--- src/rtl/layer_output_collector.sv ---
// Collects per-lane neuron results arriving in any order, optionally ReLU-clamps them,
// and emits one packed frame with a single-cycle valid pulse once every lane has reported.

module layer_output_collector_lane #(
    parameter int data_width  = 16,
    parameter int relu_enable = 1
) (
    input  logic                  clk,
    input  logic                  rst,
    input  logic                  clr,
    input  logic                  cap,
    input  logic [data_width-1:0] din,
    output logic [data_width-1:0] merged
);
    logic [data_width-1:0] xf;
    logic [data_width-1:0] buf_q;

    // Clamping negatives keeps the unsigned argmax compare downstream correct.
    assign xf     = (relu_enable != 0 && din[data_width-1]) ? '0 : din;
    assign merged = cap ? xf : buf_q;

    always_ff @(posedge clk) begin
        if (rst || clr) buf_q <= '0;
        else if (cap)   buf_q <= xf;
    end
endmodule

module layer_output_collector #(
    parameter int data_width     = 16,
    parameter int no_neurons     = 10,
    parameter int relu_enable    = 1,
    parameter int timeout_cycles = 1024
) (
    input  logic                             clk,
    input  logic                             rst,
    input  logic [no_neurons-1:0]            neuron_valid,
    input  logic [data_width*no_neurons-1:0] neuron_data,
    output logic                             valid_output,
    output logic [data_width*no_neurons-1:0] data_out,
    output logic                             busy,
    output logic                             dup_error,
    output logic                             timeout_error
);
    localparam int TW = $clog2(timeout_cycles) + 1;
    localparam logic [TW-1:0] T_LAST = TW'(timeout_cycles - 1);

    typedef enum logic {IDLE, COLLECT} state_t;

    state_t                                  state_q, state_d;
    logic [no_neurons-1:0]                   mask_q, mask_d;
    logic [TW-1:0]                           timer_q, timer_d;
    logic [no_neurons-1:0]                   cap;
    logic [no_neurons-1:0][data_width-1:0]   merged;
    logic [no_neurons-1:0][data_width-1:0]   data_q;
    logic                                    full, dup, emit, clr, tout;

    assign cap  = neuron_valid & ~mask_q;
    assign full = &(mask_q | neuron_valid);
    assign dup  = |(neuron_valid & mask_q);
    assign busy = (state_q == COLLECT);
    assign data_out = data_q;

    genvar i;
    generate
        for (i = 0; i < no_neurons; i++) begin : g_lane
            layer_output_collector_lane #(
                .data_width (data_width),
                .relu_enable(relu_enable)
            ) u_lane (
                .clk   (clk),
                .rst   (rst),
                .clr   (clr),
                .cap   (cap[i]),
                .din   (neuron_data[i*data_width +: data_width]),
                .merged(merged[i])
            );
        end
    endgenerate

    always_comb begin
        state_d = state_q;
        mask_d  = mask_q;
        timer_d = timer_q;
        emit    = 1'b0;
        clr     = 1'b0;
        tout    = 1'b0;
        case (state_q)
            IDLE: begin
                if (|neuron_valid) begin
                    if (full) begin
                        emit = 1'b1;
                        clr  = 1'b1;
                    end else begin
                        mask_d  = neuron_valid;
                        timer_d = TW'(1);
                        state_d = COLLECT;
                    end
                end
            end
            COLLECT: begin
                mask_d = mask_q | neuron_valid;
                // Completion is checked first so it wins over a same-edge timeout.
                if (full) begin
                    emit    = 1'b1;
                    clr     = 1'b1;
                    mask_d  = '0;
                    timer_d = '0;
                    state_d = IDLE;
                end else if (timer_q == T_LAST) begin
                    tout    = 1'b1;
                    clr     = 1'b1;
                    mask_d  = '0;
                    timer_d = '0;
                    state_d = IDLE;
                end else begin
                    timer_d = timer_q + TW'(1);
                end
            end
            default: begin
                mask_d  = '0;
                timer_d = '0;
                state_d = IDLE;
            end
        endcase
    end

    always_ff @(posedge clk) begin
        if (rst) begin
            state_q       <= IDLE;
            mask_q        <= '0;
            timer_q       <= '0;
            valid_output  <= 1'b0;
            data_q        <= '0;
            dup_error     <= 1'b0;
            timeout_error <= 1'b0;
        end else begin
            state_q      <= state_d;
            mask_q       <= mask_d;
            timer_q      <= timer_d;
            valid_output <= emit;
            if (emit) data_q <= merged;
            if (dup)  dup_error <= 1'b1;
            if (tout) timeout_error <= 1'b1;
        end
    end
endmodule
--- config.mk ---
export PLATFORM = asap7
export DESIGN_NAME = layer_output_collector
export DESIGN_NICKNAME = d
export VERILOG_FILES = /design/src/rtl/layer_output_collector.sv
export SDC_FILE = /design/constraint.sdc
export NUM_CORES = 1
export LEC_CHECK = 0
export BUFFER_PORTS_ARGS = -buffer_cell BUFx4_ASAP7_75t_R
export CELL_PAD_IN_SITES_DETAIL_PLACEMENT = 2
export CELL_PAD_IN_SITES_GLOBAL_PLACEMENT = 2
export CORE_MARGIN = 1.2
export CORE_UTILIZATION = 38
export CORNER = TC
export CTS_CLUSTER_DIAMETER = 20
export DETAILED_ROUTE_END_ITERATION = 8
export GPL_TIMING_DRIVEN = 1
export PLACE_DENSITY_LB_ADDON = 0.1
export SLEW_MARGIN = 0
export SYNTH_ARGS = -nofsm -noshare
export SYNTH_HDL_FRONTEND = slang
export SYNTH_HIERARCHICAL = 1
export SYNTH_MINIMUM_KEEP_SIZE = 0
export SYNTH_SLANG_ARGS = --single-unit
--- constraint.sdc ---
# times in ps, capacitances in fF
create_clock -name clk -period 490 [get_ports clk]
set_input_delay 73.5 -clock clk [delete_from_list [all_inputs] [get_ports clk]]
set_output_delay 73.5 -clock clk [all_outputs]
set_load 0.5 [all_outputs]
==> impl_metrics.ini, run 1 <==
[run_status]
run_status = finished clean

[floorplanning]
starting_density_of_the_core = 0.387
io_pins = 336
die-height_um = 27.4
core_area_um2 = 612
floorplan.rows = 91
fp.dieArea_um2 = 748
floorplan.die.width_um = 27.4

[cells_and_area]
insertedDiodeCount = 0
fraction_of_final_layout_cells_sized_beyond_drive_strength_1 = 0.581
layout.cells.most_common = DFFHQNx1_ASAP7_75t_R
finish.net_count = 2003
fin_cells = 2025
seq_area_um2 = 101
multi_input_comb_area_um2 = 117
most-common-layout-cells = 345 x DFFHQNx1_ASAP7_75t_R, 335 x BUFx4_ASAP7_75t_R, 185 x INVx1_ASAP7_75t_R
fillers = 3531
area_growth_syn_to_layout_pct = 16.4

[place]
numPortBuffers = 335
gpl.final_weighted_congestion = 0.539
detailed_place_hpwl_mm = 3.74
placed_cells_incl_taps = 1990

[drt]
drt.antenna.violating_nets = 0
vias = 14200
number_of_remaining_drc_errors = 0
first_iter_violations = 187
vias_per_cell = 7.02
firstDrtPassIters = 4
average_routed_wire_per_standard_cell_um = 2.64
drt-total-wl_mm = 5.35

[worst_setup_path]
cpMostUsedCell = BUFx3_ASAP7_75t_R
worst-path-max-fanout = 16
crit_chain = OR5x1, OR4x1, OR3x1, OR3x2, NAND2x1, BUFx3, NOR2x1, BUFx3, AND2x2
worstPathArrival_ps = 532
required_time_of_the_worst_setup_path_ps = 571
top_delay_family_on_crit_path = simple AND/OR/NAND/NOR gates
setup.worst_path.class = flop to flop
cp-start-kind = flop
critical_path_buf_inv_count = 2
setup.worst_path.start = timer_q[3]
slowest_delay_ps = 67
setup.worst_path.end_class = flop
timing.critical_path.slowest_stage_cell = OR5x1_ASAP7_75t_R
r2r-start = timer_q[3]

[timing]
period_needed_ps = 451
rsz0062_at_grt = false
maxSlewViolCount = 0
achievable-frequency_ghz = 2.22
final-setup-viol-count = 0
worstMarginPinSlew_ps = 206
finClkSkew_ps = 8.71
setup_tns_ps = 0
timing.final.hold_violations = 0
post_route_fraction_of_the_period_consumed_by_the_critical_path = 0.920
max_slew_margin = 0.355

[power]
worst_ir_drop_vdd_v = 0.00305
power.density_nw_per_um2 = 6240
leakagePower_nw = 290

[synthesis]
synth.avg_cell_area_um2 = 0.151
yosysSeqAreaShare = 0.425
syn-instance-count = 1565
yosys_warnings = 42
synthDistinctLibCells = 34
synth.cell_area_um2 = 237
synth.ff_latch_count = 345
postSynthNetCount = 1737

[clock_tree]
cts-hold-fix-buffers = 0
clkLatencyLatePin_ps = 91
clockRootBuffer = BUFx8_ASAP7_75t_R
cts_post_setup_buffers_inserted = 0
clock_sink_count = 345
tritoncts = done
clock_transition_at_path_regs_ps = 17
h-tree-depth = 1
clock_tree.buffer_depth = 3
cts_buffers = 21
post_cts_resized = 0

[flow_run]
max_cap_violations = 0

[global_route]
grt_util_all_layers = 0.0846
grt_pass1_wl_mm = 8.04
pin_count_of_the_biggest_net_entering_global_routing = 161
gr-total-overflow = 0
grt_pass1_vias = 14500

[worst_hold_path]
hold_path.startpoint = neuron_valid[6]
worstHoldPathType = input pin to flop
-- through the flow --
stage,instance area [µm²],setup slack [ps],utilization,hold slack [ps],power (W)
2_1_floorplan,237,56.3,-,57.4,0.00107
3_3_place_gp,267,39.3,0.437,60.0,0.00113
3_5_place_dp,267,35.7,0.437,59.4,0.00113
4_1_cts,275,36.5,0.450,14.6,0.00174
5_1_grt,275,17.9,0.450,14.0,0.00177
6_report,275,39.3,0.450,18.3,0.00172
-- metal layers --
| metal | vias up | track usage | routed length, µm |
|---|---|---|---|
| M3 | 557 | 0.168 | 2420 |
| M6 | 0 | 0 | 0 |
| M2 | 7760 | 0.186 | 2180 |
| M7 | - | 0 | 0 |
| M5 | 0 | 0.0293 | 320 |
| M4 | 246 | 0.0311 | 430 |
| M1 | 5659 | - | - |
-- sequential cells by signal (all words and copies together) (netlist names) --
signal and flops:
busy 1, data_out 160, dup_error 1, g_lane.u_lane/buf_q 160, mask_q 10, timeout_error 1
timer_q 11, valid_output 1
-- power breakdown --
part | internal, W | switching [W]
Combinational | 0.000111 | 0.000107
Sequential | 0.000867 | 0.0000110
Clock | 0.000323 | 0.000299
Total | 0.00130 | 0.000417
-- layout make-up --
cell class | instances | share of cell area
repair buffers | 350 | 0.131
multi-input cells | 917 | 0.423
clock buffers | 31 | 0.0276
inverters | 196 | 0.0318
well taps | 182 | 0.0193
flip-flops and latches | 345 | 0.365
clock inverters | 4 | 0.00206
-- kinds of logic (layout without fill, tap and decap cells) --
kind of cell,after synthesis,after routing,synth area share
flip-flops,345,345,0.425
XOR/XNOR,1,1,0.000678
AND/OR/NAND/NOR,568,568,0.246
AO/OA/AOI/OAI,348,348,0.246
buffers and inverters,303,581,0.0819
-- synthesized netlist by cell type (all sizes together) --
cell    number  area, µm²
INV        196       8.72
DFFHQN     345        101
AO31       150       35.0
OAI21        1      0.117
AO22         3      0.394
BUF        107       10.7
NOR2       173       15.7
AO32         9       1.05
OA22         3      0.437
OR5          1      0.117
AND3         5      0.437
NOR3         3      0.481
AND2       180       23.3
OA21         4      0.408
NAND2       20       1.81
AO21         4      0.350
OR2        163       14.3
AOI22        2      0.292
OA222        1      0.175
OA211      160       18.7
NAND3        1      0.160
AND4         1      0.102
XOR2         1      0.160
OR4          3      0.306
AOI21       11       1.28
OR3         18       1.59
-- path summary, 6_finish.rpt --
check | endpoint | slack [ps] | cells past startpoint
min | mask_q[6] | 18 | 3
max | g_lane[0].u_lane/buf_q[0] | 39 | 9
min reg2reg | timer_q[10] | 60 | 2
max reg2reg | g_lane[0].u_lane/buf_q[0] | 39 | 9
-- tightest hold or removal path: cells and delay by family --
family / cells / cell delay (ps)
buf+inv: 1 / 24
simple gates: 1 / 14
compound gates: 1 / 9
(Power assumes the default switching activity.)
==> run 2, diff against run 1 <==
--- a/config.mk
+++ b/config.mk
@@ -6,10 +6,10 @@
 export NUM_CORES = 1
 export LEC_CHECK = 0
 export BUFFER_PORTS_ARGS = -buffer_cell BUFx4_ASAP7_75t_R
-export CELL_PAD_IN_SITES_DETAIL_PLACEMENT = 2
+export CELL_PAD_IN_SITES_DETAIL_PLACEMENT = 1
 export CELL_PAD_IN_SITES_GLOBAL_PLACEMENT = 2
 export CORE_MARGIN = 1.2
-export CORE_UTILIZATION = 38
+export CORE_UTILIZATION = 36
 export CORNER = TC
 export CTS_CLUSTER_DIAMETER = 20
 export DETAILED_ROUTE_END_ITERATION = 8
@@ -18,6 +18,4 @@
 export SLEW_MARGIN = 0
 export SYNTH_ARGS = -nofsm -noshare
 export SYNTH_HDL_FRONTEND = slang
-export SYNTH_HIERARCHICAL = 1
-export SYNTH_MINIMUM_KEEP_SIZE = 0
 export SYNTH_SLANG_ARGS = --single-unit
==> run 2 against run 1 <==
Clock skew up 0.98 ps. Utilization down 1.6 points. Cell count up 6.3%. Via count up 4.0%. Design area down 5.8%. Critical endpoint is now data_out[115]. Largest power group unchanged. Highest routed layer unchanged.
==> impl_metrics.ini, run 2 <==
[place]
placed_cells_incl_taps = 2117
placed_cell_area_um2 = 250
detailed_place_hpwl_mm = 3.68
gpl.final_weighted_congestion = 0.543
dpl_worst_slack_ps = 76.5
numPortBuffers = 335

[cells_and_area]
post-route-util = 0.435
fraction_of_final_layout_cells_sized_beyond_drive_strength_1 = 0.411
layout.cells.most_common = DFFHQNx1_ASAP7_75t_R
fin_cells = 2152
most-common-layout-cells = 345 x DFFHQNx1_ASAP7_75t_R, 343 x INVx1_ASAP7_75t_R, 335 x BUFx4_ASAP7_75t_R
finish.net_count = 2132
postLayoutCellArea_um2 = 260
area_growth_syn_to_layout_pct = 18.7
insertedDiodeCount = 0

[timing]
rsz0062_at_grt = false
timing.final.hold_violations = 0
final_critical_path_setup_slack_ps = 4.30
final-setup-viol-count = 0
post_route_fraction_of_the_period_consumed_by_the_critical_path = 0.991
period_needed_ps = 486
achievable-frequency_ghz = 2.06
setup_tns_ps = 0
worstMarginPinSlew_ps = 275
max_slew_margin = 0.139
finClkSkew_ps = 9.69
maxSlewViolCount = 0

[drt]
route.m4.wl_um = 388
first_iter_violations = 323
firstDrtPassIters = 4
detailed_routing_wirelength_on_m2_mm = 2.22
drt.antenna.violating_nets = 0
number_of_remaining_drc_errors = 0
drt-total-wl_mm = 5.21
vias_per_cell = 6.87
vias = 14800
m3RoutedLength_mm = 2.35
average_routed_wire_per_standard_cell_um = 2.42

[clock_tree]
clkLatencyLatePin_ps = 92
post_cts_resized = 0
clock_tree.buffer_depth = 3
cts_buffers = 20
tritoncts = done
cts_post_setup_buffers_inserted = 0
clock_sink_count = 345
cts-hold-fix-buffers = 0
h-tree-depth = 1
clock_transition_at_path_regs_ps = 17
clockRootBuffer = BUFx8_ASAP7_75t_R

[synthesis]
ys.flop_type = DFFHQNx1_ASAP7_75t_R
proportion_of_netlist_area_held_by_the_largest_area_contributor = 0.460
synth_async_sr_flop_share = 0
library_cell_with_the_largest_summed_area_after_synthesis = DFFHQNx1_ASAP7_75t_R
synthDistinctLibCells = 33
synth_compound_area_frac = 0.254
yosysSeqAreaShare = 0.460
syn-instance-count = 1694
postSynthNetCount = 1866
yosys.area_share.xor_xnor = 0
synth-adder-area-share = 0
synthTopCellsByCount = 345 x DFFHQNx1_ASAP7_75t_R, 344 x INVx1_ASAP7_75t_R, 165 x OA211x2_ASAP7_75t_R
synth.cell_area_um2 = 219
synth_comb_area_leader = compound AO/OA/AOI/OAI gates
synth.ff_latch_count = 345
area_fraction_in_and_or_nand_and_nor_cells_after_synthesis = 0.170
yosys_warnings = 1
post-synth-top-count-cell = DFFHQNx1_ASAP7_75t_R
synth.avg_cell_area_um2 = 0.129
synth.area.top_cells = DFFHQNx1_ASAP7_75t_R 46%, OA211x2_ASAP7_75t_R 8.8%, OA21x2_ASAP7_75t_R 7.3%

[worst_hold_path]
worstHoldPathType = input pin to flop
whs_path_depth = 2

[power]
power.switching_fraction = 0.246
power.sequential.fraction = 0.487
clock_power_share = 0.360
power.net_switching_w = 0.000456
fraction_of_power_consumed_by_combinational_cells = 0.153
cell_internal_pwr_w = 0.00139
power.density_nw_per_um2 = 7120
leakagePower_nw = 256
worst_ir_drop_vdd_v = 0.00302

[worst_setup_path]
cp-start-kind = flop
worstPathArrival_ps = 560
worst_r2r_path_depth = 8
setup.worst_path.end_class = flop
required_time_of_the_worst_setup_path_ps = 564
worst-path-max-fanout = 128
setup.worst_path.class = flop to flop
reg2reg_setup_slack_ps = 4

[global_route]
grt_pass1_vias = 14400
grt_pass1_wl_mm = 7.95
grt_util_all_layers = 0.0836
pin_count_of_the_biggest_net_entering_global_routing = 146
gr-total-overflow = 0

[floorplanning]
starting_density_of_the_core = 0.366
die-height_um = 27.1
floorplan.rows = 90
core_area_um2 = 597
io_pins = 336
floorplan.die.width_um = 27.1
fp.dieArea_um2 = 732

[flow_run]
max_cap_violations = 0

[run_status]
run_status = finished clean
## run 2: cells by family after synthesis
group / count (synthesis)
AND/OR/NAND/NOR: 368
buffers and inverters: 451
flip-flops: 345
AO/OA/AOI/OAI: 530
## run 2: critical path, stage by stage, from the launching register on
cell	delay [ps]
DFFHQNx1_ASAP7_75t_R	70
INVx1_ASAP7_75t_R	39
OR4x1_ASAP7_75t_R	43
OR3x1_ASAP7_75t_R	42
AND3x1_ASAP7_75t_R	33
BUFx24_ASAP7_75t_R	33
BUFx24_ASAP7_75t_R	34
NAND2x1_ASAP7_75t_R	50
OA211x2_ASAP7_75t_R	34
## run 2: cell type report
type | instances | area [µm²]
clock buffers | 33 | 8.62
clock inverters | 1 | 0.102
fillers | 3736 | 337
inverters | 344 | 15.1
multi-input cells | 898 | 92.9
flip-flops and latches | 345 | 101
well taps | 180 | 5.25
repair buffers | 351 | 37.0
## run 2: stage by stage
stage          power, W  hold WS [ps]
2_1_floorplan   0.00115          55.6
3_3_place_gp    0.00121          56.5
3_5_place_dp    0.00121          57.5
4_1_cts         0.00187          5.82
5_1_grt         0.00190          6.77
6_report        0.00185          11.0
## run 2: path summary, 6_finish.rpt
| kind | end | startpoint |
|---|---|---|
| max | data_out[115] | busy |
| min | timer_q[7] | rst |
| max reg2reg | data_out[115] | busy |
| min reg2reg | g_lane[4].u_lane.buf_q[15] | g_lane[4].u_lane.buf_q[15] |
## run 2: per-layer routing
layer  vias up  share of wire  global-route usage
M1        5945              -                   -
M2        8040           0.43               0.193
M3         590           0.45               0.163
M4         219          0.074              0.0284
M5           0          0.049              0.0252
M6           0              0                   0
M7           -              0                   0
## run 2: power groups by stage
stage	clock (W)	combinational (W)	sequential [W]
after global routing	0.000700	0.000298	0.000901
after CTS	0.000678	0.000285	0.000903
after global placement	0	0.000283	0.000929
after detailed placement	0	0.000284	0.000930
final	0.000666	0.000282	0.000901
after floorplan	0	0.000218	0.000927
==> run 3, diff against run 2 <==
--- a/config.mk
+++ b/config.mk
@@ -14,6 +14,7 @@
 export CTS_CLUSTER_DIAMETER = 20
 export DETAILED_ROUTE_END_ITERATION = 8
 export GPL_TIMING_DRIVEN = 1
+export HOLD_SLACK_MARGIN = 15.0
 export PLACE_DENSITY_LB_ADDON = 0.1
 export SLEW_MARGIN = 0
 export SYNTH_ARGS = -nofsm -noshare
==> run 3 against run 2 <==
Non-clock buffer count rose by 10. Worst hold slack improved by 8.5 ps. First-iteration DRC count decreased by 5.9%. Via count grew 0.46%. Total power hardly changed. Combinational power barely moved. Die area did not move. Critical endpoint is now data_out[113]. Highest routed layer unchanged. Setup slack improved by 3.6 ps. Utilization up 0.12 points. Sequential power about the same. Fmax increased by 0.75%. Largest cell class unchanged. Largest power group unchanged. Design area grew 0.28%.
==> impl_metrics.ini, run 3 (synthesis results as in run 2) <==
[run_status]
run_status = finished clean

[floorplanning]
starting_density_of_the_core = 0.366
core_area_um2 = 597
fp.dieArea_um2 = 732
io_pins = 336
floorplan.rows = 90
die-height_um = 27.1
floorplan.die.width_um = 27.1

[place]
detailed_place_hpwl_mm = 3.68
numPortBuffers = 335
placed_cell_area_um2 = 250
gpl.final_weighted_congestion = 0.543

[cells_and_area]
seq_area_um2 = 101
finish.net_count = 2142
fillers = 3741
most-common-layout-cells = 345 x DFFHQNx1_ASAP7_75t_R, 343 x INVx1_ASAP7_75t_R, 335 x BUFx4_ASAP7_75t_R
post-route-util = 0.436
fraction_of_final_layout_cells_sized_beyond_drive_strength_1 = 0.414
postLayoutCellArea_um2 = 260
insertedDiodeCount = 0
multi_input_comb_area_um2 = 92.9
layout.cells.most_common = DFFHQNx1_ASAP7_75t_R
area_growth_syn_to_layout_pct = 19.0

[power]
worst_ir_drop_vdd_v = 0.00302
power.density_nw_per_um2 = 7110
leakagePower_nw = 256
total_power_w = 0.00185

[global_route]
pin_count_of_the_biggest_net_entering_global_routing = 146
gr-total-overflow = 0
grt_pass1_vias = 14300
grt_util_all_layers = 0.0835
grt_pass1_wl_mm = 7.95

[clock_tree]
cts_buffers = 20
post_cts_resized = 0
cts-hold-fix-buffers = 10
cts_post_setup_buffers_inserted = 0
clock_tree.buffer_depth = 3
tritoncts = done
clockRootBuffer = BUFx8_ASAP7_75t_R
clock_transition_at_path_regs_ps = 17
h-tree-depth = 1
clkLatencyLatePin_ps = 92
clock_sink_count = 345

[timing]
final-setup-viol-count = 0
finClkSkew_ps = 9.82
post_route_fraction_of_the_period_consumed_by_the_critical_path = 0.984
period_needed_ps = 482
rsz0062_at_grt = false
setup_tns_ps = 0
worstMarginPinSlew_ps = 270
timing.final.hold_violations = 0
maxSlewViolCount = 0
achievable-frequency_ghz = 2.07
max_slew_margin = 0.156
fin_hold_ws_ps = 19.4

[drt]
average_routed_wire_per_standard_cell_um = 2.41
vias = 14900
drt-total-wl_mm = 5.21
m3RoutedLength_mm = 2.34
route.m4.wl_um = 391
firstDrtPassIters = 4
first_iter_violations = 304
number_of_remaining_drc_errors = 0
vias_per_cell = 6.87
drt.antenna.violating_nets = 0
detailed_routing_wirelength_on_m2_mm = 2.22

[worst_setup_path]
worst-path-max-fanout = 128
worstPathArrival_ps = 556
critPathCapture = data_out[113]
cp-start-kind = flop
r2r_end = data_out[113]
worst_r2r_path_depth = 8
required_time_of_the_worst_setup_path_ps = 564
setup.worst_path.start = busy
r2r-start = busy
setup.worst_path.end_class = flop
setup.worst_path.class = flop to flop
reg2reg_setup_slack_ps = 8

[flow_run]
max_cap_violations = 0

[worst_hold_path]
worstHoldPathType = input pin to flop
## run 3: cell count changes in the layout (fill, tap and decap cells not counted), sizes merged
| cell | previous run | this run |
|---|---|---|
| BUF | 384 | 394 |
## run 3: metal layers
layer | track usage | vias to the layer above | part of all wire
M1 | - | 5965 | -
M2 | 0.193 | 8068 | 0.43
M3 | 0.162 | 605 | 0.45
M4 | 0.0284 | 224 | 0.075
M5 | 0.0252 | 0 | 0.049
M6 | 0 | 0 | 0
M7 | 0 | - | 0
## run 3: per-stage QoR
stage	worst slack, ps	instances
finish	7.89	2162
global route	12.5	2162
CTS	71.2	2161
detailed placement	76.5	2117
global placement	79.6	2117
floorplan	136	1694
## run 3: where the power goes
group	total, W	internal (W)	switching, W	leakage (nW)
clock network	0.000666	0.000368	0.000298	13.4
logic	0.000284	0.000139	0.000144	166
registers	0.000901	0.000887	0.0000139	76.7
total	0.00185	0.00139	0.000456	256
## run 3: worst max-delay path, cell delays in order (launching register included)
cell	delay, ps
DFFHQNx1_ASAP7_75t_R	70
INVx1_ASAP7_75t_R	39
OR4x1_ASAP7_75t_R	43
OR3x1_ASAP7_75t_R	42
AND3x1_ASAP7_75t_R	32
BUFx24_ASAP7_75t_R	33
BUFx24_ASAP7_75t_R	34
NAND2x1_ASAP7_75t_R	49
OA211x2_ASAP7_75t_R	34
## run 3: layout make-up
type / instances / share of cell area
tap: 180 / 0.0202
sequential: 345 / 0.386
inverter: 344 / 0.0579
multi-input combinational: 898 / 0.357
timing repair buffer: 361 / 0.145
clock inverter: 1 / 0.000392
clock buffer: 33 / 0.0331
## run 3: worst min-delay path by stage
stage | from | end | slack (ps) | cells past startpoint
after floorplan | g_lane[0].u_lane.buf_q[15] | g_lane[0].u_lane.buf_q[15] | 56 | 1
after global placement | g_lane[9].u_lane.buf_q[15] | g_lane[9].u_lane.buf_q[15] | 57 | 1
after detailed placement | g_lane[1].u_lane.buf_q[15] | g_lane[1].u_lane.buf_q[15] | 57 | 1
after CTS | neuron_valid[2] | mask_q[2] | 17 | 2
after global routing | neuron_valid[2] | mask_q[2] | 15 | 2
final | neuron_valid[2] | mask_q[2] | 19 | 2
